$ cat src/rtl/wb_sram_slave.sv
// ---------------------------------------------------------------------------
// wb_sram_slave
//   Wishbone slave controller for a single-port synchronous SRAM. It sits
//   directly below the interconnect slave port and turns single and burst
//   Wishbone cycles into one SRAM access per beat. Each access can be
//   followed by WAIT_CYCLES stall cycles before the beat is acknowledged.
//
//   Ports
//     clk, reset        core clock, asynchronous active-high reset
//     s_wbd_*_i         Wishbone request: data, byte address (base 0),
//                       byte selects, burst length (0 means 1), burst-ready,
//                       write enable, cycle, strobe
//     s_wbd_dat_o       registered read data
//     s_wbd_ack_o       beat acknowledge        (gated by s_wbd_cyc_i)
//     s_wbd_lack_o      last-beat acknowledge   (gated by s_wbd_cyc_i)
//     s_wbd_err_o       error response          (gated by s_wbd_cyc_i)
//     mem_*_o           SRAM chip enable, write enable, byte write mask,
//                       word address and write data
//     mem_rdata_i       SRAM read data, valid the cycle after a read access
//
//   Build option
//     WB_SRAM_ADDR_CHECK_EN  when defined, a request whose byte address has
//                            any bit set above the SRAM window gets a
//                            one-cycle err instead of an SRAM access. When
//                            undefined, upper address bits alias and err is
//                            tied low.
// ---------------------------------------------------------------------------
module wb_sram_slave #(
  parameter int DATA_WIDTH  = 32,
  parameter int MEM_AW      = 14,
  parameter int WAIT_CYCLES = 0
) (
  input  logic                    clk,
  input  logic                    reset,
  input  logic [DATA_WIDTH-1:0]   s_wbd_dat_i,
  input  logic [31:0]             s_wbd_adr_i,
  input  logic [DATA_WIDTH/8-1:0] s_wbd_sel_i,
  input  logic [9:0]              s_wbd_bl_i,
  input  logic                    s_wbd_bry_i,
  input  logic                    s_wbd_we_i,
  input  logic                    s_wbd_cyc_i,
  input  logic                    s_wbd_stb_i,
  output logic [DATA_WIDTH-1:0]   s_wbd_dat_o,
  output logic                    s_wbd_ack_o,
  output logic                    s_wbd_lack_o,
  output logic                    s_wbd_err_o,
  output logic                    mem_ce_o,
  output logic                    mem_we_o,
  output logic [DATA_WIDTH/8-1:0] mem_wmask_o,
  output logic [MEM_AW-1:0]       mem_addr_o,
  output logic [DATA_WIDTH-1:0]   mem_wdata_o,
  input  logic [DATA_WIDTH-1:0]   mem_rdata_i
);

  localparam int SW = DATA_WIDTH / 8;
  // Loaded on entry to WAIT; WAIT then lasts WAIT_CYCLES cycles.
  localparam logic [3:0] WAIT_INIT = 4'((WAIT_CYCLES > 0) ? WAIT_CYCLES - 1 : 0);

  typedef enum logic [2:0] {
    IDLE,
    ACCESS,
    WAIT,
    ACK,
    NEXT,
    ERR
  } state_t;

  state_t            state;
  logic [MEM_AW-1:0] addr_q;
  logic              we_q;
  logic [SW-1:0]     sel_q;
  logic [9:0]        beats_q;
  logic [3:0]        wait_q;
  logic              rd_cap_q;
  logic              ack_q;
  logic              lack_q;
  logic              err_q;

  logic              req;
  logic [MEM_AW-1:0] req_addr;
  logic              addr_bad;
  logic              unused_sig;

  assign req      = s_wbd_cyc_i & s_wbd_stb_i;
  assign req_addr = s_wbd_adr_i[MEM_AW+1:2];

`ifdef WB_SRAM_ADDR_CHECK_EN
  assign addr_bad    = |s_wbd_adr_i[31:MEM_AW+2];
  assign s_wbd_err_o = err_q & s_wbd_cyc_i;
  assign unused_sig  = ^s_wbd_adr_i[1:0];
`else
  assign addr_bad    = 1'b0;
  assign s_wbd_err_o = 1'b0;
  assign unused_sig  = ^{s_wbd_adr_i[31:MEM_AW+2], s_wbd_adr_i[1:0], err_q};
`endif

  // Responses are never visible outside an active bus cycle.
  assign s_wbd_ack_o  = ack_q  & s_wbd_cyc_i;
  assign s_wbd_lack_o = lack_q & s_wbd_cyc_i;

  always_ff @(posedge clk or posedge reset) begin
    if (reset) begin
      state       <= IDLE;
      addr_q      <= '0;
      we_q        <= 1'b0;
      sel_q       <= '0;
      beats_q     <= '0;
      wait_q      <= '0;
      rd_cap_q    <= 1'b0;
      ack_q       <= 1'b0;
      lack_q      <= 1'b0;
      err_q       <= 1'b0;
      mem_ce_o    <= 1'b0;
      mem_we_o    <= 1'b0;
      mem_wmask_o <= '0;
      mem_addr_o  <= '0;
      mem_wdata_o <= '0;
      s_wbd_dat_o <= '0;
    end else begin
      // Strobe-type outputs are high only for the single cycle of the
      // state that owns them; address and write data simply hold.
      ack_q       <= 1'b0;
      lack_q      <= 1'b0;
      err_q       <= 1'b0;
      mem_ce_o    <= 1'b0;
      mem_we_o    <= 1'b0;
      mem_wmask_o <= '0;
      rd_cap_q    <= 1'b0;

      // SRAM read data arrives one cycle after the access cycle; it is
      // captured on the edge that ends that cycle. With WAIT_CYCLES=0 this
      // is the same edge that ends the ack cycle.
      if (rd_cap_q) begin
        s_wbd_dat_o <= mem_rdata_i;
      end

      case (state)
        IDLE: begin
          if (req) begin
            we_q    <= s_wbd_we_i;
            sel_q   <= s_wbd_sel_i;
            addr_q  <= req_addr;
            beats_q <= (s_wbd_bl_i == 10'd0) ? 10'd1 : s_wbd_bl_i;
            if (addr_bad) begin
              state <= ERR;
              err_q <= 1'b1;
            end else begin
              state       <= ACCESS;
              mem_ce_o    <= 1'b1;
              mem_we_o    <= s_wbd_we_i;
              mem_wmask_o <= s_wbd_we_i ? s_wbd_sel_i : '0;
              mem_addr_o  <= req_addr;
              mem_wdata_o <= s_wbd_dat_i;
            end
          end
        end

        ACCESS: begin
          if (!s_wbd_cyc_i) begin
            state <= IDLE;
          end else begin
            rd_cap_q <= ~we_q;
            if (WAIT_CYCLES > 0) begin
              state  <= WAIT;
              wait_q <= WAIT_INIT;
            end else begin
              state  <= ACK;
              ack_q  <= 1'b1;
              lack_q <= (beats_q == 10'd1);
            end
          end
        end

        WAIT: begin
          if (!s_wbd_cyc_i) begin
            state <= IDLE;
          end else if (wait_q == 4'd0) begin
            state  <= ACK;
            ack_q  <= 1'b1;
            lack_q <= (beats_q == 10'd1);
          end else begin
            wait_q <= wait_q - 4'd1;
          end
        end

        ACK: begin
          if (!s_wbd_cyc_i) begin
            state <= IDLE;
          end else begin
            beats_q <= beats_q - 10'd1;
            state   <= (beats_q > 10'd1) ? NEXT : IDLE;
          end
        end

        NEXT: begin
          if (!s_wbd_cyc_i) begin
            state <= IDLE;
          end else if (s_wbd_bry_i) begin
            // Word address wraps at the top of the SRAM window.
            state       <= ACCESS;
            addr_q      <= addr_q + MEM_AW'(1);
            mem_ce_o    <= 1'b1;
            mem_we_o    <= we_q;
            mem_wmask_o <= we_q ? sel_q : '0;
            mem_addr_o  <= addr_q + MEM_AW'(1);
            mem_wdata_o <= s_wbd_dat_i;
          end
        end

        ERR: begin
          state <= IDLE;
        end

        default: begin
          state <= IDLE;
        end
      endcase
    end
  end

endmodule

$ cat config.mk
export PLATFORM = asap7
export DESIGN_NAME = wb_sram_slave
export DESIGN_NICKNAME = d
export VERILOG_FILES = /design/src/rtl/wb_sram_slave.sv
export SDC_FILE = /design/constraint.sdc
export NUM_CORES = 1
export LEC_CHECK = 0
export BUFFER_PORTS_ARGS = -buffer_cell BUFx2_ASAP7_75t_R
export CORE_ASPECT_RATIO = 0.8
export CORE_UTILIZATION = 53
export CORNER = BC
export DETAILED_ROUTE_END_ITERATION = 7
export PLACE_DENSITY_LB_ADDON = 0.3
export SETUP_SLACK_MARGIN = 50.0
export SLEW_MARGIN = 25
export SYNTH_ARGS = -nofsm -noshare
export SYNTH_HDL_FRONTEND = slang
export SYNTH_SLANG_ARGS = --single-unit
$ cat constraint.sdc
# times in ps, capacitances in fF
create_clock -name clk -period 244 [get_ports clk]
set_input_delay 24.4 -clock clk [delete_from_list [all_inputs] [get_ports clk]]
set_output_delay 24.4 -clock clk [all_outputs]
set_load 2 [all_outputs]
==> results.cfg <==
[status]
status = complete, no violations

[timing]
skew_ps = 4.81
worst_slew_pin_slew_ps = 118
rsz0062_at_grt = yes
hold_violations = 0
max_freq_ghz = 5.16
tns_ps = 0
fin_ws_ps = 50.2
fin_crit_ps = 194
post-route-period-util = 0.794
setup_viol = 0
timing.slew.headroom = 0.631
slew_violations = 0

[route]
wire_per_inst_um = 1.87
m4_length_um = 260
drt_iter0_drc = 169
first_pass_iters = 4
ant_nets = 0
wl_um = 2010
wl_m2_um = 609
via_per_inst = 6.61
vias = 7089
wl_m3_um = 1050
drc_errors = 0

[placed_design]
post-place-ws_ps = 45.8
post-dp-hpwl_um = 1340
portBuffers = 183
gp_congestion = 0.560
dpl_cell_area_um2 = 100

[setup_path]
critPathLaunch = state[2]
arrival_ps = 241
cp_slowest_stage_delay_ps = 61
crit_chain = BUFx6f, AND2x2, OA21x2, OA211x2, AO21x1
slowest_stage = DFFASRHQNx1
cp-start-kind = flop
r2r-start = state[2]
criticalPathCategory = flop to flop
cp-end-kind = flop
cp_data_required_time_ps = 291
critPathTopFamily = compound AO/OA/AOI/OAI gates
cp_num_buf_inv = 1
crit_fanout = 14

[cts]
cts_inserted_buffers = 9
clkTransAtPathRegs_ps = 27
cts_tree = built
clkLatencyLatePin_ps = 52
h-tree-depth = 3
clockBufferDepth = 2
clkSinkCount = 109
root_buffer = BUFx4

[layout]
layout_common_cells = BUFx2 (321), DFFASRHQNx1 (109), TIEHIx1 (109)
fin_nets = 1104
num-fill-cells = 722
layout-drive-gt1-share = 0.479
final_common_cell = BUFx2
regArea_um2 = 41.3
multi_input_area_um2 = 32.5
final_area_um2 = 113
area_growth_syn_to_layout_pct = 38.9
diodes = 0

[die]
fp.coreArea_um2 = 149
die_y_um = 13.1
ios = 203
die_x_um = 15.9
core.rowCount = 40
die_area_um2 = 208
initial_utilization = 0.546

[pwr]
ir_drop_uv = 10600
switching_share = 0.387
p_leak_nw = 54.6
internal_power_mw = 2.12
powerDensity_nw_per_um2 = 30500
power_frac_comb = 0.498
p_sw_mw = 1.34
p_total_mw = 3.46
pwr-share-clk = 0.101
pwr-share-seq = 0.401

[yosys]
ys.flop_type = DFFASRHQNx1
synth.distinct_cells = 40
yosys_warnings = 1
syn_inst = 564
yosysTopAreaCell = DFFASRHQNx1
syn_area_per_cell_um2 = 0.144
ys_ff_latch = 109
syn_area_um2 = 81.4
synth_top_area_frac = 0.507
ys_seq_area_frac = 0.507
synth_area_leaders = DFFASRHQNx1 (51%), OA21x2 (9.9%), INVx1 (5.8%)
synthArstFlopShare = 1.00

[global_routing]
grt_pass1_wl_um = 3190
grt_max_degree = 65
grt_usage = 0.119
overflow = 0
grt_pass1_vias = 6754

[run]
drv_cap = 0

[worst_hold_path]
worstHoldPathType = input pin to flop
worstHoldStart = s_wbd_adr_i[7]
==> worst paths after layout <==
check	to	slack, ps	cells after the start
min in group asynchronous	s_wbd_dat_o[2]	5	3
worst max-delay path	beats_q[7]	50	5
worst min register to register	addr_q[13]	40	1
max in group asynchronous	addr_q[6]	155	4
worst max register to register	beats_q[7]	50	5
worst min-delay path	addr_q[5]	3	3
==> timing repair <==
action / 4_1_cts / 5_1_grt
hold buffers: 135 / 2
setup buffers: 4 / 4
endpoints found under the setup margin: 33 / 24
endpoints found under the hold margin: 126 / 2
resized for setup: 6 / 4
pin swaps: 1 / 0
==> metal layers <==
metal,vias up,part of all wire,GRT usage
M2,3770,0.30,0.249
M4,113,0.13,0.0429
M1,2632,-,-
M7,-,0,0
M3,574,0.52,0.260
M6,0,0,0
M5,0,0.043,0.0307
==> registers in the layout, indices dropped and copies added (netlist names), 3 cells and up <==
register,count
mem_wdata_o,32
s_wbd_dat_o,32
addr_q,14
beats_q,10
mem_wmask_o,4
sel_q,4
wait_q,4
state,3
==> cell type report <==
| class | count | share of cell area |
|---|---|---|
| clock buffer | 10 | 0.00876 |
| timing repair buffer | 339 | 0.225 |
| inverter | 110 | 0.0436 |
| sequential | 109 | 0.365 |
| clock inverter | 6 | 0.00683 |
| tap | 80 | 0.0206 |
| tie | 110 | 0.0425 |
| multi-input combinational | 309 | 0.288 |
==> worst reg2reg max path, stage delays in order (launching register included) <==
cell         delay (ps)
DFFASRHQNx1          61
BUFx6f               26
AND2x2               26
OA21x2               25
OA211x2              35
AO21x1               16
==> synth_stat cells, types with 6 or more instances <==
cell	number
INVx1	108
OR4x1	12
NAND2x1	43
DFFASRHQNx1	109
OR3x1	39
OA211x2	9
OAI22x1	13
AND3x1	11
AOI21x1	6
BUFx2	28
OA21x2	79
NOR2x1	10
AO32x1	8
AO21x1	13
AND2x2	10
AND4x1	14
AOI211x1	6
==> kinds of logic (layout without fill, tap and decap cells) <==
logic type / after synthesis / after routing / share of synthesized area
AO/OA/AOI/OAI: 152 / 152 / 0.213
buffers and inverters: 144 / 465 / 0.0947
flip-flops: 109 / 109 / 0.507
other: 2 / 110 / 0.00107
adder cells (fa/ha/maj): 1 / 1 / 0.00161
AND/OR/NAND/NOR: 153 / 153 / 0.176
XOR/XNOR: 3 / 3 / 0.00591
==> power groups by stage <==
stage	Sequential, mW	Combinational, mW	Clock (mW)
after global placement	1.40	1.58	0
after floorplan	1.36	1.24	0
after CTS	1.38	1.69	0.353
after detailed placement	1.41	1.60	0
final	1.38	1.72	0.349
after global routing	1.40	1.79	0.371
==> stage by stage <==
step           hold WS, ps  std cells  utilization
2_1_floorplan         25.4        672            -
3_3_place_gp          38.0        912        0.672
3_5_place_dp          38.7        912        0.672
4_1_cts               1.02       1067        0.754
5_1_grt             0.0317       1073        0.758
6_report              3.08       1073        0.758
Note: power is estimated with default switching activity, not from simulation.
